==> config.mk <==
export PLATFORM = ihp-sg13g2
export DESIGN_NAME = ibex_load_store_ctrl
export DESIGN_NICKNAME = d
export VERILOG_FILES = /design/src/rtl/ibex_pkg.sv /design/src/rtl/ibex_load_data_align.sv /design/src/rtl/ibex_load_store_ctrl.sv
export SDC_FILE = /design/constraint.sdc
export NUM_CORES = 1
export LEC_CHECK = 0
export ABC_AREA = 1
export BUFFER_PORTS_ARGS = -buffer_cell sg13g2_buf_4
export CORE_UTILIZATION = 51
export CTS_CLUSTER_SIZE = 4
export DETAILED_ROUTE_END_ITERATION = 8
export PLACE_DENSITY = 0.8
export SYNTH_ARGS = -nofsm -noshare
export SYNTH_HDL_FRONTEND = slang
export SYNTH_SLANG_ARGS = --single-unit
==> constraint.sdc <==
create_clock -name clk_i -period 1.5 [get_ports clk_i]
set_input_delay 0.15 -clock clk_i [delete_from_list [all_inputs] [get_ports clk_i]]
set_output_delay 0.15 -clock clk_i [all_outputs]
set_load 0.005 [all_outputs]
==> src/rtl/ibex_pkg.sv <==
// Shared types for the load/store path: access sizes and controller states.
// Also holds the small decode helpers used by the LSU controller.
package ibex_pkg;

    typedef enum logic [1:0] {
        LSU_WORD = 2'b00,
        LSU_HALF = 2'b01,
        LSU_BYTE = 2'b10
    } lsu_type_e;

    typedef enum logic [2:0] {
        LS_IDLE,
        LS_WAIT_GNT1,
        LS_WAIT_RVALID1,
        LS_WAIT_GNT2,
        LS_WAIT_RVALID2
    } ls_fsm_e;

    function automatic logic lsu_is_split(
        input lsu_type_e  t,
        input logic [1:0] off
    );
        unique case (1'b1)
            (t == LSU_WORD): lsu_is_split = (off != 2'b00);
            (t == LSU_HALF): lsu_is_split = (off == 2'b11);
            default:         lsu_is_split = 1'b0;
        endcase
    endfunction

    function automatic logic [3:0] lsu_be_mask(input lsu_type_e t);
        unique case (1'b1)
            (t == LSU_WORD): lsu_be_mask = 4'b1111;
            (t == LSU_HALF): lsu_be_mask = 4'b0011;
            default:         lsu_be_mask = 4'b0001;
        endcase
    endfunction

endpackage

==> src/rtl/ibex_load_data_align.sv <==
// Load data alignment: merges the two halves of a split access, picks the
// addressed byte/half/word and sign- or zero-extends it.
module ibex_load_data_align
    import ibex_pkg::*;
(
    input  logic [31:0] rdata_i,
    input  logic [23:0] rdata_hold_i,
    input  logic [1:0]  off_i,
    input  lsu_type_e   type_i,
    input  logic        sign_ext_i,
    input  logic        split_i,
    output logic [31:0] rdata_o
);

    logic [31:0] raw;

    // Split: window over {second word, upper 3 bytes of first word}
    always_comb begin
        raw = rdata_i;
        unique case (off_i)
            2'd1: raw = split_i ? {rdata_i[7:0], rdata_hold_i}
                                : {8'h00, rdata_i[31:8]};
            2'd2: raw = split_i ? {rdata_i[15:0], rdata_hold_i[23:8]}
                                : {16'h0000, rdata_i[31:16]};
            2'd3: raw = split_i ? {rdata_i[23:0], rdata_hold_i[23:16]}
                                : {24'h000000, rdata_i[31:24]};
            default: raw = rdata_i;
        endcase
    end

    always_comb begin
        unique case (type_i)
            LSU_BYTE: rdata_o = {{24{sign_ext_i & raw[7]}}, raw[7:0]};
            LSU_HALF: rdata_o = {{16{sign_ext_i & raw[15]}}, raw[15:0]};
            default:  rdata_o = raw;
        endcase
    end

endmodule

==> src/rtl/ibex_load_store_ctrl.sv <==
// Load/store controller: issues one ID/EX memory request at a time on the
// data bus, splitting misaligned accesses into two word transactions.
module ibex_load_store_ctrl
    import ibex_pkg::*;
#(
    parameter bit ResetAll = 1'b0
) (
    input  logic        clk_i,
    input  logic        rst_ni,

    input  logic        lsu_req_i,
    input  logic        lsu_we_i,
    input  logic [1:0]  lsu_type_i,
    input  logic        lsu_sign_ext_i,
    input  logic [31:0] lsu_addr_i,
    input  logic [31:0] lsu_wdata_i,
    output logic        lsu_req_done_o,
    output logic        busy_o,

    output logic        data_req_o,
    input  logic        data_gnt_i,
    input  logic        data_rvalid_i,
    input  logic        data_err_i,
    output logic [31:0] data_addr_o,
    output logic        data_we_o,
    output logic [3:0]  data_be_o,
    output logic [31:0] data_wdata_o,
    input  logic [31:0] data_rdata_i,

    output logic [31:0] rf_wdata_lsu_o,
    output logic        rf_we_lsu_o,
    output logic        lsu_resp_valid_o,
    output logic        lsu_resp_err_o
);

    ls_fsm_e     state_q, state_d;

    logic        we_q;
    lsu_type_e   type_q;
    logic        sign_q;
    logic [31:0] addr_q;
    logic [31:0] wdata_q;
    logic [23:0] rdata_hold_q;

    logic        idle;
    logic        capture;
    logic        hold_en;
    logic        cur_we;
    lsu_type_e   cur_type;
    logic [31:0] cur_addr;
    logic [31:0] cur_wdata;
    logic [1:0]  off;
    logic        split;
    logic [7:0]  be_full;
    logic [31:0] wdata_rot;
    logic [31:0] addr_word;
    logic        part2;
    logic        resp_valid;
    logic [31:0] load_data;

    assign idle    = (state_q == LS_IDLE);
    assign capture = idle & lsu_req_i;
    assign hold_en = (state_q == LS_WAIT_RVALID1) & data_rvalid_i
                   & ~data_err_i & split;

    // In IDLE the bus is driven straight from ID/EX, afterwards from registers
    assign cur_we    = idle ? lsu_we_i : we_q;
    assign cur_type  = idle ? lsu_type_e'(lsu_type_i) : type_q;
    assign cur_addr  = idle ? lsu_addr_i : addr_q;
    assign cur_wdata = idle ? lsu_wdata_i : wdata_q;

    assign off      = cur_addr[1:0];
    assign split    = lsu_is_split(cur_type, off);
    assign be_full  = {4'b0000, lsu_be_mask(cur_type)} << off;
    assign addr_word = {cur_addr[31:2], 2'b00};

    always_comb begin
        unique case (off)
            2'd1:    wdata_rot = {cur_wdata[23:0], cur_wdata[31:24]};
            2'd2:    wdata_rot = {cur_wdata[15:0], cur_wdata[31:16]};
            2'd3:    wdata_rot = {cur_wdata[7:0], cur_wdata[31:8]};
            default: wdata_rot = cur_wdata;
        endcase
    end

    always_ff @(posedge clk_i or negedge rst_ni) begin
        if (!rst_ni) begin
            state_q <= LS_IDLE;
        end else begin
            state_q <= state_d;
        end
    end

    always_comb begin
        state_d = state_q;
        unique case (state_q)
            LS_IDLE: begin
                if (lsu_req_i) begin
                    state_d = data_gnt_i ? LS_WAIT_RVALID1 : LS_WAIT_GNT1;
                end
            end
            LS_WAIT_GNT1: begin
                if (data_gnt_i) state_d = LS_WAIT_RVALID1;
            end
            LS_WAIT_RVALID1: begin
                if (data_rvalid_i) begin
                    state_d = (data_err_i || !split) ? LS_IDLE : LS_WAIT_GNT2;
                end
            end
            LS_WAIT_GNT2: begin
                if (data_gnt_i) state_d = LS_WAIT_RVALID2;
            end
            LS_WAIT_RVALID2: begin
                if (data_rvalid_i) state_d = LS_IDLE;
            end
            default: state_d = LS_IDLE;
        endcase
    end

    always_comb begin
        data_req_o     = 1'b0;
        part2          = 1'b0;
        lsu_req_done_o = 1'b0;
        resp_valid     = 1'b0;
        unique case (state_q)
            LS_IDLE: begin
                data_req_o     = lsu_req_i;
                lsu_req_done_o = lsu_req_i & data_gnt_i & ~split;
            end
            LS_WAIT_GNT1: begin
                data_req_o     = 1'b1;
                lsu_req_done_o = data_gnt_i & ~split;
            end
            LS_WAIT_RVALID1: begin
                resp_valid     = data_rvalid_i & (data_err_i | ~split);
                lsu_req_done_o = data_rvalid_i & data_err_i & split;
            end
            LS_WAIT_GNT2: begin
                data_req_o     = 1'b1;
                part2          = 1'b1;
                lsu_req_done_o = data_gnt_i;
            end
            LS_WAIT_RVALID2: begin
                resp_valid = data_rvalid_i;
            end
            default: ;
        endcase
    end

    assign busy_o       = ~idle;
    assign data_addr_o  = data_req_o ? (part2 ? addr_word + 32'd4 : addr_word)
                                     : 32'h0;
    assign data_we_o    = data_req_o & cur_we;
    assign data_be_o    = data_req_o ? (part2 ? be_full[7:4] : be_full[3:0])
                                     : 4'b0000;
    assign data_wdata_o = data_req_o ? wdata_rot : 32'h0;

    assign lsu_resp_valid_o = resp_valid;
    assign lsu_resp_err_o   = resp_valid & data_err_i;
    assign rf_we_lsu_o      = resp_valid & ~we_q & ~data_err_i;
    assign rf_wdata_lsu_o   = rf_we_lsu_o ? load_data : 32'h0;

    ibex_load_data_align u_align (
        .rdata_i      (data_rdata_i),
        .rdata_hold_i (rdata_hold_q),
        .off_i        (addr_q[1:0]),
        .type_i       (type_q),
        .sign_ext_i   (sign_q),
        .split_i      (state_q == LS_WAIT_RVALID2),
        .rdata_o      (load_data)
    );

    generate
        if (ResetAll) begin : g_dp_rst
            always_ff @(posedge clk_i or negedge rst_ni) begin
                if (!rst_ni) begin
                    we_q         <= 1'b0;
                    type_q       <= LSU_WORD;
                    sign_q       <= 1'b0;
                    addr_q       <= 32'h0;
                    wdata_q      <= 32'h0;
                    rdata_hold_q <= 24'h0;
                end else begin
                    if (capture) begin
                        we_q    <= lsu_we_i;
                        type_q  <= lsu_type_e'(lsu_type_i);
                        sign_q  <= lsu_sign_ext_i;
                        addr_q  <= lsu_addr_i;
                        wdata_q <= lsu_wdata_i;
                    end
                    if (hold_en) rdata_hold_q <= data_rdata_i[31:8];
                end
            end
        end else begin : g_dp_norst
            always_ff @(posedge clk_i) begin
                if (capture) begin
                    we_q    <= lsu_we_i;
                    type_q  <= lsu_type_e'(lsu_type_i);
                    sign_q  <= lsu_sign_ext_i;
                    addr_q  <= lsu_addr_i;
                    wdata_q <= lsu_wdata_i;
                end
                if (hold_en) rdata_hold_q <= data_rdata_i[31:8];
            end
        end
    endgenerate

endmodule

# After elaboration in Yosys (flattened, before gate mapping)

Index checks and enable logic that the tools add are counted.

Reduce and logical (&&, ||, !) cells: 7
Add/subtract/negate cells: 1
Bitwise gates (word level): 21
Multiplexer cells: 30
Shifts and indexed selects: 1
Equal/unequal tests: 18

Operator list:

| cell                                           | count |
|---|---|
| two-way mux 32 bit                             | 9 |
| one-hot mux 32 bit (3 select lines)            | 2 |
| one-hot mux 32 bit (2 select lines)            | 1 |
| adder 32 x 3 -> 32 bit (second input constant) | 1 |
| AND 1 bit                                      | 16 |
| two-way mux 3 bit                              | 5 |
| one-hot mux 3 bit (5 select lines)             | 1 |
| == test 2 bit (second input constant)          | 5 |
| != test 2 bit (second input constant)          | 5 |
| == test 2 x 1 -> 1 bit (second input constant) | 4 |
| two-way mux 4 bit                              | 2 |
| one-hot mux 4 bit (2 select lines)             | 1 |
| << shifter 4 x 2 -> 8 bit                      | 1 |
| == test 3 x 2 -> 1 bit (second input constant) | 2 |
| two-way mux 2 bit                              | 3 |
| one-hot mux 1 bit (2 select lines)             | 3 |
| AND reduction 5 bit                            | 1 |
| inverter 1 bit                                 | 4 |
| one-hot mux 1 bit (4 select lines)             | 1 |
| == test 3 x 1 -> 1 bit (second input constant) | 1 |
| == test 3 bit (second input constant)          | 1 |
| zero test 3 bit                                | 1 |
| zero test 2 bit                                | 1 |
| two-way mux 1 bit                              | 2 |
| other kinds (5)                                | 5 |

Output and inout port bits: 107
Bits in registers: 95
Bits of input ports: 106
Word-level logic and storage cells: 85

# Depth between registers and ports, before layout

Gate-level depths: netlist (run 1).

Depth in word-level cells: 11
Depth in mapped cells: 19
Gate-level depth less buffers: 14

# Hierarchy

From an unflattened synthesis (run 1), not the netlist that was laid out.

Cells, all modules: 1219
Area total of the unflattened synthesis: 14231.1 sq um

By module, submodules not included:

| module               | area an instance (sq um) | sequential area each (sq um) | instances | cells each |
|---|---|---|---|---|
| ibex_load_store_ctrl | 11430.3                  | 4653.9                       | 1         | 875 |
| ibex_load_data_align | 2800.7                   | 0.0                          | 1         | 344 |

# Worst setup path before layout (run 1)

Ideal clock, no wire load.

Kind: flip-flop to output port
Start: register state_q[0]
End: output port rf_wdata_lsu_o[26]
Data arrival time: 1.545 ns
Required time: 1.350 ns
Setup slack: -0.195 ns
Path buffers: 7
Stages on the path, launching flop included: 20
Path through: dfrbpq_1 buf_8 nor2_2 buf_8 nand2_2 buf_8 o21ai_1 buf_2 nor2_2 buf_8 inv_4 nand2_1 o21ai_1 nand2_2 nor2_1 nor3_1 nand3b_1 buf_4 buf_8 a21oi_1

Cells in the longest elaborated chain, start to end: 11
Elaborated cells between the ends (all ways): 24
Those cells by class: eq/ne: 4; mux: 10; bitwise: 7; reduce/logical: 3

Ends and longest elaborated chain:

| element                                                        | line                                                   | RTL |
|---|---|---|
| start: declaration                                             | ibex_load_store_ctrl.sv:36                             | `ls_fsm_e state_q, state_d;` |
| start signal: assignment                                       | ibex_load_store_ctrl.sv:90                             | `state_q <= state_d;` |
| zero test 3 bit                                                | ibex_load_store_ctrl.sv:61                             | `assign idle = (state_q == LS_IDLE);` |
| two-way mux 32 bit / two-way mux 2 bit (equally long branches) | ibex_load_store_ctrl.sv:69, ibex_load_store_ctrl.sv:68 |  |
| == test 2 bit (tied with other cells)                          | ibex_pkg.sv:25                                         | `(t == LSU_HALF): lsu_is_split = (off == 2'b11);` |
| one-hot mux 1 bit (2 select lines)                             | ibex_pkg.sv:23                                         | `unique case (1'b1)` |
| inverter 1 bit                                                 | ibex_load_store_ctrl.sv:135                            | `resp_valid = data_rvalid_i & (data_err_i \| ~split);` |
| OR 1 bit                                                       | ibex_load_store_ctrl.sv:135                            |  |
| AND 1 bit                                                      | ibex_load_store_ctrl.sv:135                            |  |
| one-hot mux 1 bit (2 select lines) (*)                         | ibex_load_store_ctrl.sv:125                            | `unique case (state_q)` |
| via lsu_resp_valid_o                                           | ibex_load_store_ctrl.sv:32                             | `output logic lsu_resp_valid_o,` |
| AND 1 bit (*) (2 in a row)                                     | ibex_load_store_ctrl.sv:160                            | `assign rf_we_lsu_o = resp_valid & ~we_q & ~data_err_i;` |
| two-way mux 32 bit (*)                                         | ibex_load_store_ctrl.sv:161                            | `assign rf_wdata_lsu_o = rf_we_lsu_o ? load_data : 32'h0;` |
| end: declaration                                               | ibex_load_store_ctrl.sv:30                             | `output logic [31:0] rf_wdata_lsu_o,` |

The timed path passes the listed nets; every way through them passes the cells marked *.

# Worst setup path after layout (run 1)

Start: register state_q[2]
End: output port data_addr_o[21]

Cells in the longest elaborated chain, start to end: 5
Elaborated cells between the ends (all ways): 10
Those cells by class: add/sub: 1; eq/ne: 2; mux: 5; reduce/logical: 2

Ends and longest elaborated chain:

| element                | line                                                    | RTL |
|---|---|---|
| zero test 3 bit        | ibex_load_store_ctrl.sv:61, ibex_load_store_ctrl.sv:125 |  |
| two-way mux 32 bit     | ibex_load_store_ctrl.sv:69                              | `assign cur_addr = idle ? lsu_addr_i : addr_q;` |
| adder 32 x 3 -> 32 bit | ibex_load_store_ctrl.sv:151                             | `assign data_addr_o = data_req_o ? (part2 ? addr_word + 32'd4 : addr_word)` |
| two-way mux 32 bit     | ibex_load_store_ctrl.sv:151                             |  |
| two-way mux 32 bit (*) | ibex_load_store_ctrl.sv:151                             |  |
| end: declaration       | ibex_load_store_ctrl.sv:24                              | `output logic [31:0] data_addr_o,` |

Mark *: on every way between the ends. The rest lies on a longest branch, timed or not.

==> results of run 1 <==
cell families after synthesis:
logic type,share of synthesized area [%]
buffers and inverters,12.00
muxes,0.7782
DFF,33.27
other,0.1038
AOI/OAI and AO/OA,24.34
and+or+nand+nor,29.51
registers in the layout, summed over array words and instances, names as in the netlist:
register      cells
state_q           3
we_q              1
type_q            2
rdata_hold_q     24
addr_q           32
wdata_q          32
sign_q            1
report_power, final:
part / internal, mW / total [mW] / switching [mW]
Clock: 1.60 / 2.42 / 0.818
Combinational: 7.76 / 15.8 / 8.00
Sequential: 5.04 / 5.50 / 0.461
Total: 14.4 / 23.7 / 9.28
worst max-delay path: stages (launching register included):
cell	delay, ps
dfrbpq_2	210
inv_2	40
nand2_2	70
buf_8	90
buf_2	80
buf_8	70
nand2_2	50
nand2_2	50
nand2_2	60
nor2b_2	110
nand2_2	90
nor2_2	100
buf_1	90
buf_2	80
nand3_1	120
nor2_2	100
inv_2	60
o21ai_1	130
nor2_1	60
buf_4	80
cells in the mapped netlist (all sizes together):
| cell | instances |
|---|---|
| dfrbpq | 95 |
| a21o | 2 |
| nand4 | 8 |
| nand3 | 69 |
| nand2 | 192 |
| a22oi | 66 |
| tiehi | 1 |
| nor3 | 29 |
| a221oi | 6 |
| mux2 | 6 |
| nor2b | 32 |
| tielo | 1 |
| or2 | 1 |
| and3 | 1 |
| buf | 87 |
| nor4 | 2 |
| nand3b | 3 |
| nand2b | 27 |
| and2 | 10 |
| a21oi | 156 |
| nor2 | 128 |
| o21ai | 128 |
| inv | 144 |
per-stage QoR:
step | setup WS (ps) | utilization (%) | instance area, um^2 | TNS (ps) | power (mW)
after detailed placement | -279.1 | 72.80 | 19540 | -19910 | 16.87
after CTS | -579.5 | 80.56 | 21620 | -52050 | 21.08
final | -718.3 | 84.65 | 22720 | -68050 | 23.67
after floorplan | -170.2 | - | 14930 | -8194 | 11.65
after global placement | -215.2 | 72.80 | 19540 | -12870 | 16.54
after global routing | -873.4 | 84.65 | 22720 | -84860 | 24.88
worst min path at each step:
stage                               from                   endpoint
6_report                   lsu_addr_i[0]        addr_q[0]$_DFFE_PP_
2_1_floorplan                     rst_ni     state_q[0]$_DFFE_PN0P_
3_3_place_gp   rdata_hold_q[7]$_DFFE_PP_  rdata_hold_q[7]$_DFFE_PP_
4_1_cts                           rst_ni     state_q[0]$_DFFE_PN0P_
3_5_place_dp   rdata_hold_q[2]$_DFFE_PP_  rdata_hold_q[2]$_DFFE_PP_
5_1_grt                    lsu_addr_i[0]        addr_q[0]$_DFFE_PP_
metal layers:
layer,track usage (%),share of wire [%]
Metal2,35.96,48
Metal3,20.01,38
Metal4,1.054,13
Metal5,0,0.24
timing repair:
| item | 4_1_cts | 5_1_grt |
|---|---|---|
| gates resized for setup | 175 | 145 |
| pin swaps | 62 | 73 |
| setup buffers | 69 | 32 |
| hold buffers | 0 | 2 |
| hold endpoints to repair | 0 | 2 |
| endpoints found under the setup margin | 150 | 177 |
area by class of cell:
cell class / instances / area [um^2] / area share [%]
multi-input cells: 866 / 8373 / 36.86
repair buffers: 567 / 7403 / 32.58
flip-flops and latches: 95 / 4659 / 20.51
inverters: 144 / 847.3 / 3.729
clock buffers: 17 / 749.3 / 3.298
tie cells: 94 / 682.2 / 3.003
clock inverters: 1 / 5.443 / 0.02396
==> impl_summary.md, run 1 <==
Global route
The number of global-route vias before repair came to roughly 9900. The first global-routing pass estimated roughly 65000 um of wire. The number of antenna violations at the first check in global routing is 0.

For this run, the total global-route usage over all layers was measured as 13.80%. Summed over all layers, the global routing overflow is 0. Entering global routing, the biggest net connects 17 pins.

Floorplan
The flow inserted 0 tap cells. The die area is roughly 0.04 mm^2. The core region is approximately 0.027 mm^2. The number of I/O pins is ~210. From left edge to right edge, the die measures approximately 200 um. The height of the chip is between 200 and 250 um. For this configuration, the core starts out at a cell density of between 50 and 60%. In this run the core area contains 43 standard-cell rows.

Clock network
The later pin in the worst-skew pair is clocked with a latency of ~320 ps. The H-tree was split into 4 levels. The number of sinks driven by the clock tree is 95. The clock transition at the register clock pins on the worst setup and hold paths after CTS is 30 ps.

The CTS tree is built. The buffer levels on the longest clock path is 2. The clock buffer count from CTS is 17. The root buffer cell chosen for the clock tree is buf_8.

STA
The worst path setup slack after routing is -718.3 ps. Based on the critical path, the design can be clocked at up to ~450 MHz. The count of final hold-check violations is 1. The worst pin sits at a relative slew slack of roughly 88%. Setup violations remaining at the end of the flow were counted as roughly 130. The number of max-fanout violations in the final report is 1.

Setup repair after global routing could not meet its margin everywhere. Hold timing on the final database bottoms out at a slack of -0.4198 ps. The worst-margin pin slew is 299.6 ps. The number of pins exceeding their max-slew limit in the final report is 0. The final critical-path share of the clock period is 147.9%. The worst clock skew is roughly 28 ps. The smallest clock period supported by the final layout is computed as between 2000 and 2500 ps.

Logic synthesis
The synthesized design devotes to its leading area cell type between 30% and 40% of total area. Sequential elements use about a third of the synthesized area. Sorting the synthesized cells by area gives the leading types as dfrbpq_1 (33%), a21oi_1 (10%), nand2_1 (9.3%), o21ai_1 (8.3%), nor2_1 (6.3%). The cell count after synthesis is 1194. Averaged over all synthesized cells, the footprint is between 10 and 15 um^2. For this run, the number of Yosys warnings is 1.

The largest total area in the synthesized netlist belongs to dfrbpq_1. The netlist uses 34 different library cells. After synthesis the netlist holds a flip-flop and latch count of between 90 and 100. After synthesis the cells add up to between 0.01 and 0.015 mm^2.

Placement
Input and output buffers added on the ports amount to 210. Summed over all nets, the half-perimeter wirelength after detailed placement is 31110 um. Counting tap cells, the placed design contains a total of 1692 instances. The final weighted congestion in routability-driven placement is around 0.57.

Routing
In the routed layout, each cell is associated on average with a via count of approximately 6.2. The sum of Metal4 wire segment lengths after detailed routing is around 6500 um. The number of DRC markers in iteration 0 is 1065. The number of remaining DRC errors is 0.

In this run the remaining antenna-violating nets after routing total 0. The total Metal3 wirelength after detailed routing is 18490 um. The final layout contains routed wiring with a total length of about 50000 um.

For this run, the detailed router's first-pass iteration total came to 7. The Metal2 layer wirelength in the final routing is ~23000 um. The detailed router placed 11144 vias in this run. The wire length per cell is 27.23 um.

Setup path
The worst setup path is captured at a primary output. The start point of the critical path is state_q[2]$_DFFE_PN0P_. The endpoint identified for the worst register-to-register timing path is rdata_hold_q[21]$_DFFE_PP_.

The worst register-to-register path begins at state_q[1]$_DFFE_PN0P_. The depth of the most critical reg-to-reg path is 15. The worst register-to-register path has a setup slack of -440 ps. The type of the worst setup path is flop to primary output. The data arrival at the endpoint of the critical path is slightly above 2000 ps. The last element of the critical path is data_addr_o[21]. The critical path data required time is roughly 1400 ps. The kind of start point of the critical path is a flop. In this run the worst path has a maximum fanout of 4.

Cells and area
The final cell count without fillers is between 1500 and 2000. Of the cells placed in the final design, the portion with a size suffix greater than 1 is between 30% and 40%. In the layout the commonest cells are buf_4 (203), buf_1 (200), nand2_1 (150).

The commonest non-fill, non-tap cell in the layout is buf_4. The total inserted antenna cells is 0. The number of fill cells in the layout is 870. For this run, the post-layout net count is between 1500 and 2000. The area added between synthesis and finish is 62.39%.

Run
The number of maximum-capacitance violations is 0.

Power
In this run the static leakage power is between 500 and 600 nW. In this run the power density over the cells is 1042 mW/mm^2. The worst-case IR drop observed on VDD is approximately 19000 uV.

Outcome
The checks that failed: hold timing, fanout limit, setup timing. The flow ran to the end, but the final reports show violations.

Min path
The hold-critical path depth is 3. In this run the worst hold path is classified as input pin to flop.
(Power assumes the default switching activity.)
==> run 2, diff against run 1 <==
Settings changed: CORE_MARGIN from default to 25, PLACE_DENSITY 0.8 to default, PLACE_DENSITY_LB_ADDON from default to 0.08.
==> run 2 against run 1 <==
Effect of this change: the run ends with fanout limit, setup timing unresolved; via count shrank 3.6%; setup slack gained 47 ps; clock skew shrank 20 ps; largest power group unchanged; highest routed layer unchanged.
==> impl_summary.md, run 2 (synthesized netlist as in run 1, its figures left out) <==
Clock network
The clock transition at the register clock pins on the worst setup and hold paths after CTS was 30 ps (about the same). The clock buffer count from CTS is 17 (unchanged). The worst-skew pair later-pin latency is 310 ps (about the same). The buffer levels on the longest clock path was 2 (unchanged).

The level count of the clock H-tree is 4 (unchanged). The number of sinks driven by the clock tree is 95 (unchanged). The CTS tree is built. Clock tree synthesis selected as its root buffer the cell buf_8.

STA
The maximum clock frequency came to 460.7 MHz (+2.2%). The number of endpoints failing setup at the final stage is 129 (unchanged). The number of max-fanout violations in the final report is 1 (unchanged). The worst clock skew is 7.318 ps (-20.35 ps).

The worst-margin pin slew is 458.1 ps (+158.5 ps). The final critical-path share of the clock period came to 144.7% (-3.2 points). The count of final hold-check violations is 0 (-1).

The headroom to the max-slew limit came to 81.73% (-6.3 points). The total negative slack is -61440 ps (+6605 ps). The shortest clock period the worst path allows after layout came to 2171 ps (-47.49 ps). Setup repair after global routing could not meet its margin everywhere. The number of pins exceeding their max-slew limit in the final report came to 0 (unchanged). The worst path setup slack after routing is -670.8 ps (+47.49 ps).

Setup path
The capture instance of the worst register-to-register path is rdata_hold_q[9]$_DFFE_PP_. The worst flop-to-flop path startpoint is state_q[1]$_DFFE_PN0P_. The worst reg-to-reg setup slack was -340 ps (+100 ps). The kind of start point of the critical path is a flop. The critical path data required time came to 1350 ps (about the same).

The depth of the most critical reg-to-reg path was 15 (unchanged). STA classifies the critical path endpoint as a primary output. The data arrival at the endpoint of the critical path was 2020 ps (-50 ps).

The type of the worst setup path is flop to primary output. The largest fanout on the critical path is 8 (+4).

Placement
The count of input and output buffers came to 210 (unchanged). The estimated wirelength of the detail-placed design is 33160 um (+6.6%). The final weighted congestion in routability-driven placement was 0.5671 (-1.0%).

The cell area reported after detailed placement is 0.01958 mm^2 (+0.19%).

Global route
The global-route wire length before repair came to 64810 um (+0.18%). The total congestion overflow after global routing is 0 (unchanged). The number of global-route vias before repair is 9819 (-0.35%). The pin count of the biggest net entering global routing was 17 (unchanged). The number of antenna violations at the first check in global routing is 0 (unchanged).

The overall routing resource usage is 12.05% (-1.7 points).

Floorplan
The core region area came to 0.02684 mm^2 (unchanged). The number of I/O pins is 213 (unchanged). The die span in x is 215.6 um (+7.5%). The height of the chip is 215.6 um (+7.5%).

The die area is 0.04650 mm^2 (+16%). The number of placement rows is 43 (unchanged). The number of tap cells inserted is 0 (unchanged).

The starting density of the core is 52.13% (unchanged).

Min path
The type of the most critical hold path is input pin to asynchronous set/reset pin.

Outcome
The flow ran to the end, but the final reports show violations. The checks that failed: fanout limit, setup timing.

Routing
The first-pass iteration count of the detailed router came to 5 (-2). The wire length per cell came to 25.79 um (-5.3%). The number of remaining DRC errors is 0 (unchanged). The total wire length was 46430 um (-4.4%).

The residual antenna-violating net count after detailed routing is 0 (unchanged). The total vias in the final route was 10745 (-3.6%). The number of DRC markers in iteration 0 was 981 (-7.9%). The detailed-route vias per instance is 5.969 (-4.4%).

Run
The number of maximum-capacitance violations is 0 (unchanged).

Cells and area
The commonest non-fill, non-tap cell in the layout is buf_1. The library cells used most frequently in the layout, excluding fill and tap cells, are buf_1 (229), buf_4 (200), nand2_1 (152). The number of fill cells in the layout is 1032 (+19%). The summed area of non-filler cells in the final layout came to 0.02263 mm^2 (-0.38%).

The multi-input combinational cell area is 0.008312 mm^2 (-0.74%). Relative to the synthesized area, the layout overhead comes to 61.77%. The total inserted antenna cells is 0 (unchanged). The fraction of layout cells with a size suffix above 1 came to 30.61% (-2.0 points). The register cell area after layout is 0.004658 mm^2 (about the same). The count of nets after finishing is 1907 (+0.85%).

In the final layout, the registers with the most flip-flops are addr_q (32), wdata_q (32), rdata_hold_q (24).

Power
The final total power was 22.84 mW (-3.5%). The cell leakage power is 490.8 nW (-5.8%). The power density over cell area is 1009 mW/mm^2 (-3.2%). The largest vdd supply drop was 31990 uV (+66%).
==> run 2: cell count changes in the layout (fill, tap and decap cells not counted), moves of 3 or more <==
cell,previous run,this run
buf_4,203,200
a21oi_1,89,97
inv_1,126,129
inv_2,15,10
a21oi_2,67,59
buf_16,23,26
buf_1,200,229
buf_8,87,71
==> run 2: how the worst max path moves through the flow <==
stage                           start         endpoint  slack, ps  depth (start not counted)
6_report       state_q[2]$_DFFE_PN0P_  data_addr_o[28]       -670                         18
3_3_place_gp   state_q[0]$_DFFE_PN0P_  data_addr_o[30]       -270                         13
4_1_cts        state_q[0]$_DFFE_PN0P_  data_addr_o[22]       -540                         16
5_1_grt        state_q[0]$_DFFE_PN0P_  data_addr_o[28]       -800                         16
2_1_floorplan  state_q[0]$_DFFE_PN0P_  data_addr_o[31]       -170                         16
3_5_place_dp   state_q[0]$_DFFE_PN0P_  data_addr_o[30]       -290                         13
==> run 2: cell type report <==
type / count / share of cell area (%)
clock buffer: 17 / 3.311
inverter: 144 / 3.816
sequential: 95 / 20.58
clock inverter: 1 / 0.02405
tie: 94 / 3.014
multi-input combinational: 866 / 36.72
timing repair buffer: 583 / 32.53
==> run 2: routing by layer <==
| layer | wire [um] | track usage (%) | vias up |
|---|---|---|---|
| Metal3 | 18620 | 17.92 | 719 |
| Metal2 | 23110 | 31.28 | 4848 |
| Metal1 | - | - | 5164 |
| Metal5 | 79 | 0 | - |
| Metal4 | 4612 | 0.5570 | 14 |
==> run 2: report_power, final <==
| group | internal [mW] | switching [mW] |
|---|---|---|
| logic | 7.32 | 7.65 |
| registers | 5.04 | 0.424 |
| clock network | 1.60 | 0.800 |
| total | 14.0 | 8.88 |
==> run 2: worst max-delay path, stage by stage, from the launching register on <==
cell      delay, ps
dfrbpq_1        210
inv_2            40
nand2_2          60
buf_8           100
buf_1            80
nand2_2          50
nand2_2          40
nand2_2          70
nor2b_2         120
nand2b_1        160
inv_2            70
nand2_2          90
buf_8           110
inv_8            30
nand2b_2         70
nand3b_1        140
o21ai_1         140
nor2b_2          50
buf_4            70
==> run 2: what timing repair did <==
item | in CTS | in global routing
resized for setup | 195 | 93
setup buffers | 71 | 35
hold buffers | 3 | 0
setup endpoints to repair | 135 | 163
pin swaps | 57 | 64
endpoints found under the hold margin | 3 | 0
==> run 2: per-stage QoR <==
stage          cells  utilization (%)  hold WS, ps  setup slack, ps
6_report        1800            84.33        24.56           -670.8
5_1_grt         1800            84.33       -1.976           -797.4
4_1_cts         1781            81.96        1.834           -542.0
3_5_place_dp    1698            72.94        282.3           -293.6
3_3_place_gp    1698            72.94        279.8           -269.4
2_1_floorplan   1286                -        247.0           -170.2
==> run 3, diff against run 2 <==
Settings changed: CAP_MARGIN from default to 20, CTS_BUF_LIST from default to sg13g2_buf_2.
==> run 3 against run 2 <==
Effect of this change: clock skew grew 15 ps; largest cell class is now non-clock buffers; first-iteration DRC count is 19% higher; the run still ends with fanout limit, setup timing unresolved; combinational power is essentially flat; highest routed layer unchanged; routed wire length is 8.2% higher; clock-buffer cell count did not move; setup slack got worse by 160 ps; die area stayed put.
==> impl_summary.md, run 3 (synthesized netlist as in run 1, its figures left out) <==
Outcome
The flow ran to the end, but the final reports show violations. The final reports fail on fanout limit, setup timing.

STA
The worst clock skew is 22.55 ps (+15.23 ps). The number of pins exceeding their max-slew limit in the final report is 0 (unchanged). The worst-margin pin slew was 474.8 ps (+16.68 ps). The shortest clock period the worst path allows after layout is 2329 ps (+158.6 ps). The worst path setup slack after routing is -829.4 ps (-158.6 ps). The final critical-path share of the clock period is 155.3% (+11 points). The worst hold slack across all endpoints is 40.99 ps (+16.42 ps).

The maximum clock frequency is 429.3 MHz (-6.8%). The headroom to the max-slew limit is 81.06% (-0.67 points). The count of final hold-check violations is 0 (unchanged). Setup repair after global routing could not meet its margin everywhere. The number of max-fanout violations in the final report was 1 (unchanged). The total negative slack came to -70610 ps (-9167 ps). The number of endpoints failing setup at the final stage is 130 (+0.78%).

Cells and area
The commonest non-fill, non-tap cell in the layout is buf_1. The total inserted antenna cells is 0 (unchanged). In the final layout, the registers with the most flip-flops are addr_q (32), wdata_q (32), rdata_hold_q (24).

The library cells used most frequently in the layout, excluding fill and tap cells, are buf_1 (214), buf_4 (196), nand2_1 (153). The fraction of layout cells with a size suffix above 1 came to 29.68% (-0.93 points). The count of nets after finishing came to 1987 (+4.2%).

The final cell count without fillers is 1880 (+4.4%). Compared with the post-synthesis result, the final layout area differs by 68.18%. The core occupancy in the finished layout came to 87.67% (+3.3 points).

The summed area of non-filler cells in the final layout is 0.02353 mm^2 (+4.0%).

Routing
The residual antenna-violating net count after detailed routing is 0 (unchanged). The total vias in the final route was 11442 (+6.5%). The total wire length is 50220 um (+8.2%). The first-pass iteration count of the detailed router is 5 (unchanged).

The number of remaining DRC errors is 0 (unchanged). The number of DRC markers in iteration 0 came to 1172 (+19%). The detailed-route vias per instance is 6.086 (+2.0%). The wire length per cell came to 26.71 um (+3.6%).

Global route
The Metal4 track demand over resource is 0.8164% (+0.26 points). The most used routing layer in global routing is Metal2. The overall routing resource usage is 12.84% (+0.79 points).

The Metal2 demand-to-capacity share in global routing is 33.71% (+2.4 points). The number of antenna violations at the first check in global routing is 0 (unchanged). The global-route wire length before repair is 69200 um (+6.8%). The routing usage on Metal3 is 18.62% (+0.70 points).

The number of global-route vias before repair is 10411 (+6.0%). The total congestion overflow after global routing is 0 (unchanged). The pin count of the biggest net entering global routing is 17 (unchanged).

Floorplan
The number of placement rows is 43 (unchanged). The number of I/O pins was 213 (unchanged). The die area came to 0.04650 mm^2 (unchanged). The height of the chip is 215.6 um (unchanged). The number of tap cells inserted is 0 (unchanged).

The starting density of the core is 52.13% (unchanged). The core region area is 0.02684 mm^2 (unchanged). The die span in x is 215.6 um (unchanged).

Setup path
In this run the critical register-to-register path is launched from state_q[1]$_DFFE_PN0P_. The critical path data required time is 1350 ps (about the same). The depth of the most critical reg-to-reg path is 15 (unchanged). The data arrival at the endpoint of the critical path is 2180 ps (+160 ps). The worst register-to-register path ends at rdata_hold_q[0]$_DFFE_PP_. STA classifies the critical path endpoint as a primary output. The worst setup path is of the flop to primary output kind. The largest fanout on the critical path came to 8 (unchanged). The worst setup path is launched from a flop.

The worst reg-to-reg setup slack is -360 ps (-20 ps).

Power
The final total power was 21.56 mW (-5.6%). The part of the total power dissipated in the clock network is 3.8% (-6.7 points). The switching power as a share of total power is 41.10% (+2.2 points). The cell leakage power is 469.3 nW (-4.4%).

The power spent charging and discharging nets is 8.863 mW (-0.17%). The internal power summed over all cells is 12.70 mW (-9.0%). The largest vdd supply drop was 27330 uV (-15%). The share of power burned in registers is 25.1% (+1.2 points). The power density over cell area is 916.5 mW/mm^2 (-9.2%).

The share of total power in combinational logic is 71.1% (+5.5 points).

Clock network
The CTS tree is built. The number of sinks driven by the clock tree is 95 (unchanged). The worst-skew pair later-pin latency was 370 ps (+60 ps). The buffer levels on the longest clock path is 2 (unchanged). The level count of the clock H-tree was 4 (unchanged). The root buffer cell is buf_2. The clock buffer count from CTS was 17 (unchanged).

The clock transition at the register clock pins on the worst setup and hold paths after CTS came to 90 ps (+60 ps).

Min path
The hold path startpoint is lsu_addr_i[1]. In this run the worst hold path is classified as input pin to flop. Counting instances, the worst hold path has a depth of 3. The terminating pin of the worst hold path is addr_q[1]$_DFFE_PP_.

Run
The number of maximum-capacitance violations is 0 (unchanged).

Placement
The cell total after placement is 1698 (unchanged). The final weighted congestion in routability-driven placement is 0.5671 (unchanged). The worst-case setup slack after placement is -293.6 ps (unchanged). The count of input and output buffers is 210 (unchanged). The estimated wirelength of the detail-placed design is 33160 um (unchanged). The cell area reported after detailed placement is 0.01958 mm^2 (unchanged).
-- run 3: changes by cell type in the layout (fill, tap and decap cells not counted), moves of 4 or more --
cell / delta
dlygate4sd3_1: +91
buf_4: -4
buf_1: -15
inv_2: +5
inv_1: -4
buf_8: +4
buf_2: +19
buf_16: -15
-- run 3: worst max-delay path by stage --
stage                                 from         endpoint  slack, ps  cells past startpoint
finish              state_q[1]$_DFFE_PN0P_  data_addr_o[25]       -830                     15
global route        state_q[1]$_DFFE_PN0P_  data_addr_o[21]       -940                     17
CTS                 state_q[1]$_DFFE_PN0P_  data_addr_o[28]       -620                     17
global placement    state_q[0]$_DFFE_PN0P_  data_addr_o[30]       -270                     13
floorplan           state_q[0]$_DFFE_PN0P_  data_addr_o[31]       -170                     16
detailed placement  state_q[0]$_DFFE_PN0P_  data_addr_o[30]       -290                     13
-- run 3: what timing repair did --
action / 4_1_cts / 5_1_grt
endpoints found under the hold margin: 94 / 2
hold buffers: 92 / 2
endpoints found under the setup margin: 142 / 171
setup buffers: 70 / 33
pin swaps: 65 / 57
resized for setup: 208 / 88
-- run 3: metal layers --
| layer | part of all wire (%) | wire, um |
|---|---|---|
| Metal3 | 39 | 19380 |
| Metal5 | 0.36 | 182 |
| Metal2 | 51 | 25390 |
| Metal4 | 10 | 5265 |
-- run 3: layout make-up --
type	count	area [um^2]
Multi-Input combinational cell	866	8305
Clock inverter	1	5.443
Fill cell	884	3309
Clock buffer	17	154.2
Sequential cell	95	4659
Timing Repair Buffer	663	8863
Tie cell	94	682.2
Inverter	144	860.0
-- run 3: critical path: stages, from the launching register on --
cell      delay [ps]
dfrbpq_2         210
nor2_2            70
nand2_2           80
buf_2             90
buf_8             90
buf_16            80
o21ai_1          180
nand2_2          140
nor3_2           140
nand4_1          150
buf_4            130
buf_1             70
nor2_2            70
o21ai_1           80
a21oi_1          100
buf_4            120
-- run 3: power groups by stage --
stage / registers (mW) / clock network [mW] / logic (mW)
floorplan: 5.33 / 0 / 6.32
global placement: 5.41 / 0 / 11.3
detailed placement: 5.45 / 0 / 11.6
CTS: 5.38 / 0.811 / 13.9
global route: 5.47 / 0.901 / 16.4
finish: 5.41 / 0.820 / 15.3
